## src/rtl/rv32im_types.sv

```systemverilog
// Shared RV32IM opcode constants and the branch prediction record queued by fetch.
package rv32im_types;

  localparam int unsigned OPCODE_W = 7;
  localparam int unsigned XLEN     = 32;

  localparam logic [OPCODE_W-1:0] op_b_br   = 7'b1100011;
  localparam logic [OPCODE_W-1:0] op_b_jal  = 7'b1101111;
  localparam logic [OPCODE_W-1:0] op_b_jalr = 7'b1100111;

  typedef struct packed {
    logic [XLEN-1:0] pc;
    logic [XLEN-1:0] pred_next;
    logic            pred_take;
  } pred_entry_t;

  function automatic logic is_control_op(input logic [OPCODE_W-1:0] op);
    return (op == op_b_br) || (op == op_b_jal) || (op == op_b_jalr);
  endfunction

endpackage

```

## src/rtl/br_pred_fifo.sv

```systemverilog
// Circular buffer of prediction records with push, pop, flush and occupancy count.
module br_pred_fifo
  import rv32im_types::*;
#(
  parameter int unsigned DEPTH_LOG2 = 3
) (
  input  logic                  clk,
  input  logic                  rst,
  input  logic                  flush,
  input  logic                  push,
  input  pred_entry_t           push_data,
  input  logic                  pop,
  output pred_entry_t           head,
  output logic [DEPTH_LOG2:0]   count,
  output logic                  full,
  output logic                  empty
);

  localparam int unsigned ENTRIES = 1 << DEPTH_LOG2;

  logic [DEPTH_LOG2:0] wr_ptr;
  logic [DEPTH_LOG2:0] rd_ptr;
  pred_entry_t         mem [ENTRIES];
  logic                do_push;
  logic                do_pop;

  assign count   = wr_ptr - rd_ptr;
  assign empty   = (wr_ptr == rd_ptr);
  assign full    = (count == (DEPTH_LOG2+1)'(ENTRIES));
  assign head    = mem[rd_ptr[DEPTH_LOG2-1:0]];
  assign do_pop  = pop && !empty;
  // A full queue can still take a push when the head leaves in the same cycle.
  assign do_push = push && (!full || do_pop);

  always_ff @(posedge clk or negedge rst) begin
    if (!rst) begin
      wr_ptr <= '0;
      rd_ptr <= '0;
    end else if (flush) begin
      wr_ptr <= '0;
      rd_ptr <= '0;
    end else begin
      if (do_push) wr_ptr <= wr_ptr + (DEPTH_LOG2+1)'(1);
      if (do_pop)  rd_ptr <= rd_ptr + (DEPTH_LOG2+1)'(1);
    end
  end

  always_ff @(posedge clk) begin
    if (do_push && !flush) mem[wr_ptr[DEPTH_LOG2-1:0]] <= push_data;
  end

endmodule

```

## src/rtl/br_resolve_queue.sv

```systemverilog
// Commit-side branch resolution: checks retiring control ops against fetch
// predictions, trains the BTB and raises a redirect with queue flush on mispredict.
module br_resolve_queue
  import rv32im_types::*;
#(
  parameter int unsigned QUEUE_DEPTH = 3,
  parameter logic [31:0] RESET_PC    = 32'h1eceb000
) (
  input  logic                   clk,
  input  logic                   rst,
  input  logic                   enq_valid,
  output logic                   enq_ready,
  input  logic [31:0]            enq_pc,
  input  logic [31:0]            enq_pred_next,
  input  logic                   enq_pred_take,
  input  logic                   rob_commit,
  input  logic [31:0]            commit_pc,
  input  logic [31:0]            commit_pc_next,
  input  logic [6:0]             commit_opcode,
  output logic                   upd_valid,
  output logic                   upd_take,
  output logic [31:0]            upd_pc,
  output logic [31:0]            upd_target,
  output logic [6:0]             upd_opcode,
  output logic                   mispredict,
  output logic [31:0]            redirect_pc,
  output logic [QUEUE_DEPTH:0]   q_count,
  output logic [31:0]            br_commits,
  output logic [31:0]            br_mispredicts
);

  pred_entry_t head;
  pred_entry_t push_data;
  logic        full;
  logic        empty;
  logic        ctrl_c;
  logic        actual_take_c;
  logic        match_c;
  logic        mis_c;
  logic        pop_c;
  logic        push_c;

  // Head comparison against the architectural outcome of the retiring op.
  assign ctrl_c        = rob_commit && is_control_op(commit_opcode);
  assign actual_take_c = (commit_opcode == op_b_br) ? (commit_pc_next != commit_pc + 32'd4) : 1'b1;
  assign match_c       = !empty && (head.pc == commit_pc) && (head.pred_next == commit_pc_next)
                         && (head.pred_take == actual_take_c);
  assign mis_c         = ctrl_c && !match_c;
  assign pop_c         = ctrl_c && match_c;

  assign enq_ready = rst && !full && !mispredict;
  assign push_c    = enq_valid && enq_ready;
  assign push_data = '{pc: enq_pc, pred_next: enq_pred_next, pred_take: enq_pred_take};

  br_pred_fifo #(.DEPTH_LOG2(QUEUE_DEPTH)) u_fifo (
    .clk       (clk),
    .rst       (rst),
    .flush     (mis_c),
    .push      (push_c),
    .push_data (push_data),
    .pop       (pop_c),
    .head      (head),
    .count     (q_count),
    .full      (full),
    .empty     (empty)
  );

  always_ff @(posedge clk or negedge rst) begin
    if (!rst) begin
      upd_valid      <= 1'b0;
      upd_take       <= 1'b0;
      upd_pc         <= '0;
      upd_target     <= '0;
      upd_opcode     <= '0;
      mispredict     <= 1'b0;
      redirect_pc    <= RESET_PC;
      br_commits     <= '0;
      br_mispredicts <= '0;
    end else begin
      upd_valid  <= ctrl_c;
      mispredict <= mis_c;
      if (ctrl_c) begin
        upd_take   <= actual_take_c;
        upd_pc     <= commit_pc;
        upd_target <= commit_pc_next;
        upd_opcode <= commit_opcode;
        br_commits <= br_commits + 32'd1;
      end
      if (mis_c) begin
        redirect_pc    <= commit_pc_next;
        br_mispredicts <= br_mispredicts + 32'd1;
      end
    end
  end

endmodule

```

## config.mk

```make
export PLATFORM = asap7
export DESIGN_NAME = br_resolve_queue
export DESIGN_NICKNAME = d
export VERILOG_FILES = /design/src/rtl/rv32im_types.sv /design/src/rtl/br_pred_fifo.sv /design/src/rtl/br_resolve_queue.sv
export SDC_FILE = /design/constraint.sdc
export NUM_CORES = 1
export LEC_CHECK = 0
export BUFFER_PORTS_ARGS = -buffer_cell BUFx2_ASAP7_75t_R
export CORE_MARGIN = 1.2
export CORE_UTILIZATION = 45
export CORNER = TC
export DETAILED_ROUTE_END_ITERATION = 6
export SLEW_MARGIN = 20
export SYNTH_ARGS = -nofsm -noshare
export SYNTH_HDL_FRONTEND = slang
export SYNTH_SLANG_ARGS = --single-unit
```

## constraint.sdc

```tcl
# times in ps, capacitances in fF
create_clock -name clk -period 913 [get_ports clk]
set_input_delay 182.6 -clock clk [delete_from_list [all_inputs] [get_ports clk]]
set_output_delay 182.6 -clock clk [all_outputs]
set_load 2 [all_outputs]
```

# Yosys cells after proc, flatten, opt, wreduce, memory -nomap -nowiden
# Memory sizes are Yosys's and may differ from the RTL's.
# Index checks and enable logic that the tools add are counted.
# W data, S select, Z words.
[totals]
elab_cells = 56
latch_bits = 0
input_bits = 140
mem_count = 1
regBits = 178
ram_bits = 520
rom_bits = 0
[classes]
n_mul = 0
shifts = 0
eq_ne = 9
magnitude_cmp = 0
n_addsub = 6
reduce_logical = 22
mux = 7
div = 0
n_bitwise = 0
[memory_table]
columns = ["memory", "depth", "width", "rd", "rd_ports_with_merged_regs", "write_ports", "line_no", "rtl"]
rows = [
  ["u_fifo.mem", 8, 65, 1, 0, 1, "br_pred_fifo.sv:23", "pred_entry_t mem [ENTRIES];"],
]
[op_table]
columns = ["operator", "count"]
rows = [
  ["$add A32 B1 Y32 const B", 2],
  ["$eq A32 B32 Y1", 2],
  ["$add A32 B3 Y32 const B", 1],
  ["$ne A32 B32 Y1", 1],
  ["$eq A7 B7 Y1 const B", 3],
  ["$mux W4", 4],
  ["$logic_and A1 B1 Y1", 12],
  ["$add A4 B1 Y4 const B", 2],
  ["$logic_not A1 Y1", 5],
  ["$eq A4 B4 Y1", 1],
  ["$eq A4 B4 Y1 const B", 1],
  ["$reduce_bool A2 Y1", 2],
  ["$sub A4 B4 Y4", 1],
  ["$logic_or A1 B1 Y1", 3],
  ["$mux W1", 3],
  ["$eq A1 B1 Y1", 1],
]

# Depth between registers and ports, before layout
# Gate-level depths: netlist (run 1).
[logic_depth]
ltp_word = 12
ltp_mapped = 19
mapped_depth_nobuf = 12

# Hierarchy
# Synthesis (run 1) repeated with hierarchy kept, for this count alone.
[hier_totals]
hier_cells = 3899
area_unflattened_um2 = 519.004
[by_module_without_submodules]
columns = ["module", "n_inst", "seq_area_each_um2", "cells_per_inst", "area_each_um2"]
rows = [
  ["br_pred_fifo", 1, 154.665, 2793, 359.878],
  ["br_resolve_queue", 1, 64.444, 1106, 159.126],
]

# Least setup slack after synthesis (run 1)
# Ideal clock, no wire load.
[synth_timing]
kind = "in2reg"
from = "input port commit_pc[2]"
to = "memory u_fifo.mem[0][14] (netlist bit)"
arrival_time_ps = 653.7
setup_time_ps = 21.3
cell_stages = 16
path_slack_ps = 238.0
n_path_buf = 6
path_cell_list = "BUFx3 AND4x1 BUFx2 AND4x1 AND5x1 XNOR2x2 AND5x1 AND4x1 XNOR2x2 OR5x1 BUFx6f BUFx12f AO21x1 BUFx6f BUFx12f AOI21x1"
[synth_via]
elab_chain_len = 12
word_cells_on_any_way = 18
cone_classes = "add/sub: 1; eq/ne: 3; mux: 3; reduce/logical: 11"
[synth_rtl]
columns = ["element", "line_no", "rtl"]
rows = [
  ["start: declaration", "br_resolve_queue.sv:17", "input logic [31:0] commit_pc,"],
  ["$add A32 B3 Y32", "br_resolve_queue.sv:45", "assign actual_take_c = (commit_opcode == op_b_br) ? (commit_pc_next != commit_pc + 32'd4) : 1'b1;"],
  ["$ne A32 B32 Y1", "br_resolve_queue.sv:45", ""],
  ["$mux W1", "br_resolve_queue.sv:45", ""],
  ["$eq A1 B1 Y1", "br_resolve_queue.sv:47", "&& (head.pred_take == actual_take_c);"],
  ["$logic_and A1 B1 Y1 *", "br_resolve_queue.sv:47", ""],
  ["$logic_and A1 B1 Y1", "br_resolve_queue.sv:49", "assign pop_c = ctrl_c && match_c;"],
  ["$logic_and A1 B1 Y1", "br_pred_fifo.sv:31", "assign do_pop = pop && !empty;"],
  ["$logic_or A1 B1 Y1", "br_pred_fifo.sv:33", "assign do_push = push && (!full || do_pop);"],
  ["$logic_and A1 B1 Y1", "br_pred_fifo.sv:33", ""],
  ["$logic_and A1 B1 Y1 *", "br_pred_fifo.sv:49", "if (do_push && !flush) mem[wr_ptr[DEPTH_LOG2-1:0]] <= push_data;"],
  ["$mux W1 *", "br_pred_fifo.sv:49", ""],
  ["$mux W1 (not written as such) *", "br_pred_fifo.sv:49", ""],
  ["end: declaration", "br_pred_fifo.sv:23", ""],
]
# Mark *: on every way between the ends. The rest lies on a longest branch, timed or not.

# Worst setup path after layout (run 1)
[layout_timing]
from = "register u_fifo.rd_ptr[1]"
to = "register br_mispredicts[8]"
[layout_via]
elab_chain_len = 7
word_cells_on_any_way = 11
cone_classes = "eq/ne: 4; reduce/logical: 6; memory: 1"
[layout_rtl]
columns = ["element", "line_no", "rtl"]
rows = [
  ["start: declaration", "br_pred_fifo.sv:22", "logic [DEPTH_LOG2:0] rd_ptr;"],
  ["start signal: assignment", "br_pred_fifo.sv:44", "if (do_pop) rd_ptr <= rd_ptr + (DEPTH_LOG2+1)'(1);"],
  ["$mem_v2 Z8 W65 / $eq A4 B4 Y1 (equally long branches)", "-", ""],
  ["$eq A32 B32 Y1 / $logic_not A1 Y1 (equally long branches)", "br_resolve_queue.sv:46", "assign match_c = !empty && (head.pc == commit_pc) && (head.pred_next == commit_pc_next)"],
  ["$logic_and A1 B1 Y1 (2 in series)", "br_resolve_queue.sv:46", ""],
  ["$logic_and A1 B1 Y1 *", "br_resolve_queue.sv:47", ""],
  ["$logic_not A1 Y1 *", "br_resolve_queue.sv:48", "assign mis_c = ctrl_c && !match_c;"],
  ["$logic_and A1 B1 Y1 *", "br_resolve_queue.sv:48", ""],
  ["end signal: assignment", "br_resolve_queue.sv:91", "br_mispredicts <= br_mispredicts + 32'd1;"],
  ["end: declaration", "br_resolve_queue.sv:29", "output logic [31:0] br_mispredicts"],
]
# Marked as above.
# A chain may end at the register's enable or synchronous reset.

==> results.md, run 1 <==
- Setup TNS: 0 ps
- Finished Layout Cells: roughly 4500
- Crit path max-delay family: simple AND/OR/NAND/NOR gates
- Starting Density: 45.4%
- Num Clock Sinks: 698
- Worst path cell trace: BUFx10 -> BUFx24 -> BUFx24 -> OA211x2 -> OR4x1 -> XOR2x2 -> OR5x1 -> OR4x1 -> OR5x2 -> BUFx6f -> BUFx6f -> AND5x1 -> XNOR2x2
- M3 WL: 6.96 mm
- Critical Path Max Stage Delay: 88 ps
- End point of the critical path: br_mispredicts[8]
- Num rows: 131
- Final WL: 15.5 mm
- Fmax: roughly 1200 MHz
- Layout overhead on the synthesized area: 5.63%
- WHS: about 52 ps
- CP Depth: 13
- Post-route cell area: 603 um^2
- Asr flop ratio synth: 25.5%
- PortBufs: 314
- Routed len/inst: around 3.5 um
- Synth Register Bits: 698
- Critical Path Start: u_fifo.rd_ptr[1]
- Die Width: 38.0 um
- Top_reg_cell synth: DFFHQNx1
- Largest vdd supply drop: 3.21 mV
- DR vias/cell: 8.75
- Mapped Cells: 3937
- R2R Path End: br_mispredicts[8]
- DR WL M4: 1.82 mm
- Vias in the first global route: 32690
- Max Slew Vio Count: 0
- Syn Area/Cell: 0.145 um^2
- Worst Path Max Fanout: 85
- Crit Path Class: flop to flop
- CP required: 990 ps
- Die area: 1450 um^2
- Leak Pwr: 464 nW
- P per Cell Area: 6540 nW/um^2
- I/O pin cnt: 315
- Overflow after GRT: 0
- Post-Place Cell Area: 584 um^2
- Buf/Inv on CP: 5
- # DRC: 0
- Worst Slack Setup Final: 55.4 ps
- Fin. Hold Viols: 0
- Clock skew: 11.9 ps
- Final period utilization: between 90% and 100%
- M2 wire length: 6.34 mm
- Rel. slew slack: 19.5%
- Synth area leader: DFFHQNx1
- Clock latency at the later pin of the worst-skew pair: 102 ps
- Clock buffer depth: 3
- RSZ-0062 raised after global routing: no
- Core box area: 1260 um^2
- CP max-delay cell: DFFASRHQNx1
- Yosys cell types: 42
- CTS tree: done
- Quantity of gates resized following cts: 0
- Gr usage total: between 10 and 15%
- Register-to-Register Path Depth: 13
- Layout Nets: 4248
- Worst Hold Class: flop to flop
- Final core utilization: 48.0%
- Synth area leaders: DFFHQNx1 27%, AOI211x1 12%, DFFASRHQNx1 12%
- Post-Synthesis Cell Area: ~570 um^2
- Dpl ws: 102 ps
- H-tree depth: 2
- Placed cells: 4388
- Startpoint Class: flop
- Max-cap check violation count: 0
- Share of cells above drive strength 1: 29.2%
- Worst-path clk slew: ~20 ps
- Sequential fraction of the synthesis area: 38.4%
- DR pass1 iterations: 4
- Crit path time final: 858 ps
- CTS buffer count: 40
- Post-CTS Setup Inserts: 0
- Largest net degree at the start of global routing: 168
- R2R setup slack: 55 ps
- Hold_buf cts: 0
- DR iter-0 viols: around 790
- Filler cells: roughly 6400
- Placer Congestion: 0.593
- # diodes: 0
- FF-to-FF Start: u_fifo.rd_ptr[1]
- Status: finished clean
- Final ANT Viol Nets: 0
- Die Ht: 38.0 um
- Tightest Pin Transition: approximately 260 ps
- Synthesis warning total: 1
- Crit path capture type: flop
- Share of the synthesized area in the top cell type: 26.6%
- CP arrival: 935 ps
- DR vias: roughly 40000
- Detailed Place HPWL: 9.39 mm
- Setup-failing EPs final: 0
- First-pass GRT wire length: 21.8 mm
- Total power: 3.94 mW
- Root Buffer: BUFx8
-- placed cells by master, fill, tap and decap left out, types with 6 or more instances in the layout --
master | synthesis | final
BUFx10 | 0 | 13
XOR2x2 | 38 | 38
OR3x1 | 70 | 70
TIEHIx1 | 1 | 178
BUFx24 | 0 | 7
BUFx4f | 10 | 9
NAND2x1 | 274 | 274
BUFx8 | 0 | 7
NOR2x1 | 41 | 41
AND4x1 | 29 | 29
AOI21x1 | 421 | 421
AO211x2 | 130 | 130
DFFHQNx1 | 520 | 520
BUFx3 | 72 | 26
OR2x2 | 18 | 18
AO32x1 | 19 | 19
BUFx6f | 4 | 30
OA21x2 | 153 | 153
OR5x1 | 16 | 15
AO33x2 | 10 | 10
AOI22x1 | 6 | 6
AND3x1 | 76 | 76
XNOR2x2 | 101 | 101
OR4x1 | 52 | 52
AND5x1 | 24 | 24
AND2x2 | 100 | 100
DFFASRHQNx1 | 178 | 178
AOI211x1 | 393 | 393
AO21x1 | 151 | 145
NAND3x1 | 10 | 10
OAI21x1 | 27 | 27
INVx1 | 440 | 439
OA211x2 | 189 | 189
BUFx2 | 335 | 316
AO21x2 | 0 | 6
BUFx16f | 0 | 36
-- where the power goes --
group	switching, mW	internal [mW]
combinational	0.785	0.722
clock	0.332	0.374
sequential	0.244	1.49
-- routing by layer --
metal,track usage (%),part of all wire [%],vias to the layer above
M7,0,0,-
M6,0,0,0
M5,2.03,2.3,0
M4,3.84,12,205
M3,23.2,45,2433
M2,31.8,41,22558
M1,-,-,13868
-- state kept, by name, indices dropped and copies added, names as in the netlist --
| name | cells |
|---|---|
| u_fifo.rd_ptr | 4 |
| mispredict | 1 |
| br_mispredicts | 32 |
| u_fifo.wr_ptr | 4 |
| upd_target | 32 |
| redirect_pc | 32 |
| u_fifo.mem | 520 |
| br_commits | 32 |
| upd_valid | 1 |
| upd_take | 1 |
| upd_opcode | 7 |
| upd_pc | 32 |
-- synthesized netlist by cell type, types with 2 or more instances --
master,instances
AND3x1,76
BUFx3,72
OR5x1,16
XOR2x2,38
AO21x1,151
OAI22x1,2
AND5x1,24
OR4x1,52
AO211x2,130
OA21x2,153
AOI211x1,393
OR2x2,18
BUFx2,335
XNOR2x2,101
BUFx12f,12
AOI21x1,421
NAND2x1,274
AND2x2,100
DFFHQNx1,520
NOR2x1,41
OR3x1,70
AO22x1,5
BUFx4f,10
BUFx6f,4
OA211x2,189
FAx1,2
AND4x1,29
AO33x2,10
AO32x1,19
NAND3x1,10
OAI21x1,27
AOI22x1,6
INVx2,2
INVx1,440
DFFASRHQNx1,178
-- cells by family (layout without fill, tap and decap cells) --
logic type               Yosys count  in the layout  share of synthesized area, %
adder cells (fa/ha/maj)            2              2                        0.0715
other                              1            178                       0.00766
AO/OA/AOI/OAI                   1509           1509                          36.5
XOR/XNOR                         139            139                          3.91
flip-flops                       698            698                          38.4
buffers and inverters            875            895                          9.63
AND/OR/NAND/NOR                  713            713                          11.5
-- worst reg2reg max path: stages (launching register included) --
cell and delay (ps):
DFFASRHQNx1 88, BUFx10 47, BUFx24 69, BUFx24 58, OA211x2 82, OR4x1 58
XOR2x2 38, OR5x1 48, OR4x1 34, OR5x2 79, BUFx6f 40, BUFx6f 49
AND5x1 116, XNOR2x2 29
-- layout make-up --
type,count,area (um^2),area share (%)
Timing Repair Buffer,383,33.2,5.50
Multi-Input combinational cell,2363,297,49.2
Sequential cell,698,219,36.3
Tie cell,178,7.79,1.29
Tap cell,328,9.56,1.59
Inverter,442,19.4,3.22
Clock buffer,63,16.3,2.70
Clock inverter,7,0.816,0.135
-- worst min-delay path by stage --
| stage | startpoint | to | cells past startpoint |
|---|---|---|---|
| 3_5_place_dp | u_fifo.mem[5][16] | u_fifo.mem[5][16] | 1 |
| 3_3_place_gp | u_fifo.mem[5][39] | u_fifo.mem[5][39] | 1 |
| 4_1_cts | u_fifo.mem[5][16] | u_fifo.mem[5][16] | 1 |
| 5_1_grt | u_fifo.mem[3][15] | u_fifo.mem[3][15] | 1 |
| 2_1_floorplan | u_fifo.mem[1][30] | u_fifo.mem[1][30] | 1 |
| 6_report | u_fifo.mem[5][16] | u_fifo.mem[5][16] | 1 |
Power figures use the tool's default switching activity.
==> inputs of run 2 (changes only) <==
--- a/config.mk
+++ b/config.mk
@@ -10,6 +10,7 @@
 export CORE_UTILIZATION = 45
 export CORNER = TC
 export DETAILED_ROUTE_END_ITERATION = 6
+export PLACE_DENSITY = 0.68
 export SLEW_MARGIN = 20
 export SYNTH_ARGS = -nofsm -noshare
 export SYNTH_HDL_FRONTEND = slang
==> run 2 against run 1 <==
Compared with the run above:
- worst setup slack got worse by 44 ps
- global-route usage fell by 0.28 points
- cell area barely moved
- total power fell by 0.75%
- via count rose by 0.46%
- clock skew rose by 1.8 ps
- final cell count rose by 0.11%
- clock-buffer cell count fell by 1
- first-iteration DRC count rose by 23%
- combinational power barely moved
- register-to-register slack got worse by 44 ps
- critical path type unchanged
- largest cell class unchanged
==> results.md, run 2 (synthesized netlist as in run 1, its figures left out) <==
- Status: finished clean
- Largest net degree at the start of global routing: 163 (-3.0%)
- Tightest Pin Transition: 255 ps (-2.87 ps)
- CTS tree: done
- H-tree depth: 2 (unchanged)
- Hold_buf cts: 0 (unchanged)
- Setup TNS: 0 ps (unchanged)
- GR Util M3: 23.3% (+0.18 points)
- Final period utilization: 98.8% (+4.8 points)
- Crit path capture type: flop
- PortBufs: 314 (unchanged)
- Gr usage total: 12.1% (-0.28 points)
- CTS buffer count: 38 (-5.0%)
- Worst path cell trace: BUFx24 -> OA211x2 -> OR3x1 -> AND3x1 -> OR4x1 -> OR5x1 -> OR4x1 -> OR5x2 -> BUFx10 -> BUFx24 -> BUFx24 -> AO211x2 -> OA21x2
- Filler cells: 6116 (-3.9%)
- DR pass1 iterations: 5 (+1)
- Worst Hold Class: flop to flop
- Num rows: 131 (unchanged)
- Max Slew Vio Count: 0 (unchanged)
- Critical path's most frequent cell: BUFx24
- Post-CTS Setup Inserts: 0 (unchanged)
- P per Cell Area: 6490 nW/um^2 (-0.78%)
- Num Clock Sinks: 698 (unchanged)
- First-pass GRT wire length: 21.6 mm (-1.1%)
- Worst Path Max Fanout: 116 (+36%)
- Crit path time final: 902 ps (+44.1 ps)
- Leak Pwr: 467 nW (+0.57%)
- M2 wire length: 5.73 mm (-9.7%)
- Share of cells above drive strength 1: 29.3% (+0.086 points)
- Flop pwr share: 44.4% (+0.5 points)
- DR iter-0 viols: 974 (+23%)
- Critical Path Max Stage Delay: 124 ps (+36 ps)
- Setup-failing EPs final: 0 (unchanged)
- Starting Density: 45.4% (unchanged)
- RSZ-0062 raised after global routing: no
- Most frequent cells in the layout: 520 x DFFHQNx1, 439 x INVx1, 421 x AOI21x1
- Rel. slew slack: 20.3% (+0.90 points)
- M3 WL: 6.93 mm (-0.39%)
- Final ANT Viol Nets: 0 (unchanged)
- Die Width: 38.0 um (unchanged)
- Clock power share: 17.4% (-0.5 points)
- Quantity of gates resized following cts: 0 (unchanged)
- Startpoint Class: flop
- Clock skew: 13.7 ps (+1.77 ps)
- # DRC: 0 (unchanged)
- CP arrival: 990 ps (+55 ps)
- Combined area of the multi-input logic cells: 297 um^2 (unchanged)
- Die Ht: 38.0 um (unchanged)
- CP max-delay cell: DFFASRHQNx1
- CP required: 1001 ps (+11 ps)
- Most common cell after layout, fill and taps aside: DFFHQNx1
- DR WL M4: 1.96 mm (+8.0%)
- Fin. Hold Viols: 0 (unchanged)
- Fmax: 1110 MHz (-4.9%)
- DR vias/cell: 8.79 (+0.35%)
- Die area: 1450 um^2 (unchanged)
- Overflow after GRT: 0 (unchanged)
- Internal power: 2.57 mW (-0.73%)
- Crit Path Class: flop to flop
- Core box area: 1260 um^2 (unchanged)
- Placer Congestion: 0.599 (+1.0%)
- Net load switching power: 1.35 mW (-0.78%)
- DR vias: 39244 (+0.46%)
- I/O pin cnt: 315 (unchanged)
- Clock buffer depth: 3 (unchanged)
- Layout overhead on the synthesized area: 5.66% (about the same)
- Detailed Place HPWL: 9.56 mm (+1.8%)
- Combinational fraction of design power: 38.2% (about the same)
- Total power: 3.92 mW (-0.75%)
- # diodes: 0 (unchanged)
- M2 Use GR: 30.0% (-1.8 points)
- Routed len/inst: 3.37 um (-2.7%)
- GR M4 Demand/Resource: 3.71% (-0.13 points)
- Register area: 219 um^2 (unchanged)
- Max-cap check violation count: 0 (unchanged)
- Worst-path clk slew: 19 ps (about the same)
- Largest vdd supply drop: 2.52 mV (-22%)
- Most Used Layer, Global Route: M2
- Final WL: 15.1 mm (-2.6%)
- Switching Share: 34.5% (about the same)
- Clock latency at the later pin of the worst-skew pair: 102 ps (about the same)
- Root Buffer: BUFx8
- Vias in the first global route: 33329 (+2.0%)
- Layout Nets: 4252 (+0.094%)
- Max FFs per register: 520 (unchanged)
run 2: changes by cell type in the layout (fill, tap and decap cells not counted):
cell and change:
BUFx4f -4, INVx5 +1, INVx2 +2, BUFx6f +8, BUFx3 +2, INVx4 -2
BUFx24 +1, BUFx2 +3, BUFx10 -5, CKINVDCx6p67 -1
run 2: per-layer routing:
metal | vias up | part of all wire [%]
M7 | - | 0
M6 | 0 | 0
M5 | 2 | 3.0
M4 | 243 | 13
M3 | 2739 | 46
M2 | 22383 | 38
M1 | 13877 | -
run 2: critical path: cells and delay by family (launching register included):
family / cells / cell delay (ps)
buf+inv: 4 / 209
compound gates: 3 / 140
simple gates: 6 / 285
flops: 1 / 124
run 2: path summary, 6_finish.rpt:
path	from	to	slack, ps	depth (start not counted)
worst max-delay path	u_fifo.rd_ptr[0]	u_fifo.mem[2][13]	11	13
worst min-delay path	u_fifo.mem[3][54]	u_fifo.mem[3][54]	53	1
worst max register to register	u_fifo.rd_ptr[0]	u_fifo.mem[2][13]	11	13
worst min register to register	u_fifo.mem[3][54]	u_fifo.mem[3][54]	53	1
max in group asynchronous	rst	br_mispredicts[21]	597	3
min in group asynchronous	rst	upd_target[14]	97	1
run 2: power by group through the flow:
stage               sequential (mW)  clock (mW)  combinational (mW)
detailed placement             1.77           0                1.48
floorplan                      1.74           0                1.24
global route                   1.76       0.708                1.56
CTS                            1.74       0.683                1.49
finish                         1.74       0.682                1.50
global placement               1.77           0                1.47
run 2: final cells by class:
cell class | instances | area share, %
multi-input combinational | 2363 | 49.2
sequential | 698 | 36.3
timing repair buffer | 389 | 5.69
inverter | 442 | 3.22
clock buffer | 62 | 2.59
tap | 328 | 1.59
tie | 178 | 1.29
clock inverter | 7 | 0.0846
run 2: per-stage QoR:
stage | utilization, % | instance area [um^2] | cells | hold slack, ps | setup slack [ps]
CTS | 47.9 | 601 | 4463 | 53.0 | 129
global route | 48.0 | 603 | 4467 | 53.4 | 51.4
finish | 48.0 | 603 | 4467 | 52.5 | 11.3
global placement | 46.6 | 585 | 4394 | 52.4 | 105
floorplan | - | 579 | 4114 | 51.1 | 238
detailed placement | 46.6 | 585 | 4394 | 53.0 | 102
==> inputs of run 3 (changes only) <==
--- a/config.mk
+++ b/config.mk
@@ -10,7 +10,7 @@
 export CORE_UTILIZATION = 45
 export CORNER = TC
 export DETAILED_ROUTE_END_ITERATION = 6
-export PLACE_DENSITY = 0.68
+export PLACE_DENSITY = 0.75
 export SLEW_MARGIN = 20
 export SYNTH_ARGS = -nofsm -noshare
 export SYNTH_HDL_FRONTEND = slang
==> run 3 against run 2 <==
Compared with the run above:
- fmax up 5.2%
- clock-buffer cell count down 3
- non-clock buffer count down 1
- register-to-register slack better by 44 ps
- global-route usage down 0.086 points
- flip-flop and latch count unchanged
- via count up 0.98%
- clock power up 1%
- worst setup slack better by 44 ps
- critical path type unchanged
==> results.md, run 3 (synthesized netlist as in run 1, its figures left out) <==
- PortBufs: 314 (unchanged)
- Placed cells: 4395 (+0.023%)
- Clock skew: 11.3 ps (-2.42 ps)
- Layout Nets: 4251 (-0.024%)
- Detailed Place HPWL: 9.64 mm (+0.89%)
- DR iter-0 viols: 929 (-4.6%)
- # diodes: 0 (unchanged)
- Vias in the first global route: 33913 (+1.8%)
- Die Width: 38.0 um (unchanged)
- Gr usage total: 12.0% (-0.086 points)
- Num Clock Sinks: 698 (unchanged)
- Quantity of gates resized following cts: 0 (unchanged)
- H-tree depth: 2 (unchanged)
- Hold_buf cts: 0 (unchanged)
- Root Buffer: BUFx8
- Placer Congestion: 0.595 (-0.80%)
- Most common cell after layout, fill and taps aside: DFFHQNx1
- DR pass1 iterations: 4 (-1)
- Post-Place Cell Area: 585 um^2 (about the same)
- Largest vdd supply drop: 2.95 mV (+17%)
- Most frequent cells in the layout: 520 x DFFHQNx1, 440 x INVx1, 421 x AOI21x1
- Clock power share: 17.6% (+0.2 points)
- Crit path capture type: flop
- Share of cells above drive strength 1: 29.2% (-0.041 points)
- Combinational fraction of design power: 38.2% (about the same)
- First-pass GRT wire length: 21.5 mm (-0.39%)
- Crit Path Class: flop to flop
- Die Ht: 38.0 um (unchanged)
- Startpoint Class: flop
- CTS buffer count: 38 (unchanged)
- Final ANT Viol Nets: 0 (unchanged)
- Fin. Hold Viols: 0 (unchanged)
- Final period utilization: 93.9% (-4.9 points)
- Num rows: 131 (unchanged)
- Routed len/inst: 3.36 um (-0.39%)
- RSZ-0062 raised after global routing: no
- Overflow after GRT: 0 (unchanged)
- Max-cap check violation count: 0 (unchanged)
- Flop pwr share: 44.2% (-0.2 points)
- Worst Path Max Fanout: 103 (-11%)
- Finished Layout Cells: 4466 (-0.022%)
- # DRC: 0 (unchanged)
- CP arrival: 945 ps (-45 ps)
- Final WL: 15.0 mm (-0.41%)
- Fmax: 1170 MHz (+5.2%)
- Starting Density: 45.4% (unchanged)
- Leak Pwr: 464 nW (-0.64%)
- Rel. slew slack: 13.2% (-7.1 points)
- Clock latency at the later pin of the worst-skew pair: 101 ps (about the same)
- Setup TNS: 0 ps (unchanged)
- Core box area: 1260 um^2 (unchanged)
- Tightest Pin Transition: 278 ps (+22.8 ps)
- CP required: 1000 ps (about the same)
- P per Cell Area: 6520 nW/um^2 (+0.43%)
- Layout overhead on the synthesized area: 5.52%
- Net load switching power: 1.36 mW (+0.76%)
- Crit path time final: 857 ps (-44.3 ps)
- Max Slew Vio Count: 0 (unchanged)
- Switching Share: 34.6% (+0.16 points)
- DR vias/cell: 8.87 (+1.0%)
- Largest net degree at the start of global routing: 104 (-36%)
- Clock buffer depth: 3 (unchanged)
- Setup-failing EPs final: 0 (unchanged)
- Die area: 1450 um^2 (unchanged)
- Post-CTS Setup Inserts: 0 (unchanged)
- DR vias: 39628 (+0.98%)
- I/O pin cnt: 315 (unchanged)
- CTS tree: done
- Status: finished clean
- Worst Hold Class: flop to flop
- Max FFs per register: 520 (unchanged)
- Post-route cell area: 602 um^2 (-0.13%)
- Internal power: 2.57 mW (about the same)
- Worst-path clk slew: 19 ps (about the same)
==> run 3: cell types whose count changed in the layout (fill, tap and decap cells not counted) <==
cell and delta:
BUFx10 -1, BUFx2 -3, BUFx24 -2, BUFx3 +3, BUFx4f +3, BUFx5 +1, BUFx6f -3, BUFx8 -2
CKINVDCx12 +1, INVx1 +1, INVx3 -2, INVx4 +2, INVx5 +1
==> run 3: layer usage <==
layer / vias to the layer above / GRT usage, % / routed length (um) / share of wire [%]
M7: - / 0 / 0 / 0
M6: 2 / 0 / 0 / 0
M5: 6 / 3.17 / 642 / 4.3
M4: 323 / 4.42 / 2310 / 15
M3: 3101 / 23.2 / 6920 / 46
M2: 22321 / 28.2 / 5140 / 34
M1: 13875 / - / - / -
==> run 3: metrics by stage <==
stage	utilization (%)	total power, mW	hold slack, ps	setup WS [ps]
after floorplan	-	2.98	51.1	238
after global placement	46.5	3.23	52.3	99.0
after detailed placement	46.5	3.25	52.8	94.4
after CTS	47.9	3.91	52.8	112
after global routing	47.9	4.02	53.8	66.9
final	47.9	3.93	52.3	55.6
==> run 3: final cells by class <==
cell class / count / area, um^2
Multi-Input combinational cell: 2363 / 297
Sequential cell: 698 / 219
Timing Repair Buffer: 388 / 33.1
Inverter: 442 / 19.4
Clock buffer: 59 / 15.5
Fill cell: 5719 / 654
Tap cell: 328 / 9.56
Tie cell: 178 / 7.79
Clock inverter: 10 / 1.06
==> run 3: final timing paths <==
kind | slack (ps) | to | cells past startpoint | start
hold / removal | 52 | u_fifo.mem[5][16] | 1 | u_fifo.mem[5][16]
hold reg to reg | 52 | u_fifo.mem[5][16] | 1 | u_fifo.mem[5][16]
min in group asynchronous | 83 | upd_target[17] | 1 | rst
setup / recovery | 56 | u_fifo.mem[6][50] | 13 | u_fifo.rd_ptr[1]
max in group asynchronous | 545 | upd_target[30] | 3 | rst
setup reg to reg | 56 | u_fifo.mem[6][50] | 13 | u_fifo.rd_ptr[1]
==> run 3: power by group through the flow <==
stage / registers (mW) / clock network [mW] / logic (mW)
6_report: 1.74 / 0.691 / 1.50
5_1_grt: 1.75 / 0.712 / 1.56
4_1_cts: 1.74 / 0.688 / 1.48
3_5_place_dp: 1.77 / 0 / 1.48
3_3_place_gp: 1.76 / 0 / 1.46
2_1_floorplan: 1.74 / 0 / 1.24
==> run 3: worst max-delay path: stages, from the launching register on <==
cell	delay, ps
DFFASRHQNx1	109
INVx3	83
BUFx6f	54
OAI21x1	23
AOI22x1	26
AO33x2	55
OR5x1	44
OR5x1	47
OR4x1	35
OR5x2	82
BUFx6f	47
BUFx6f	61
AO211x2	45
OA21x2	18
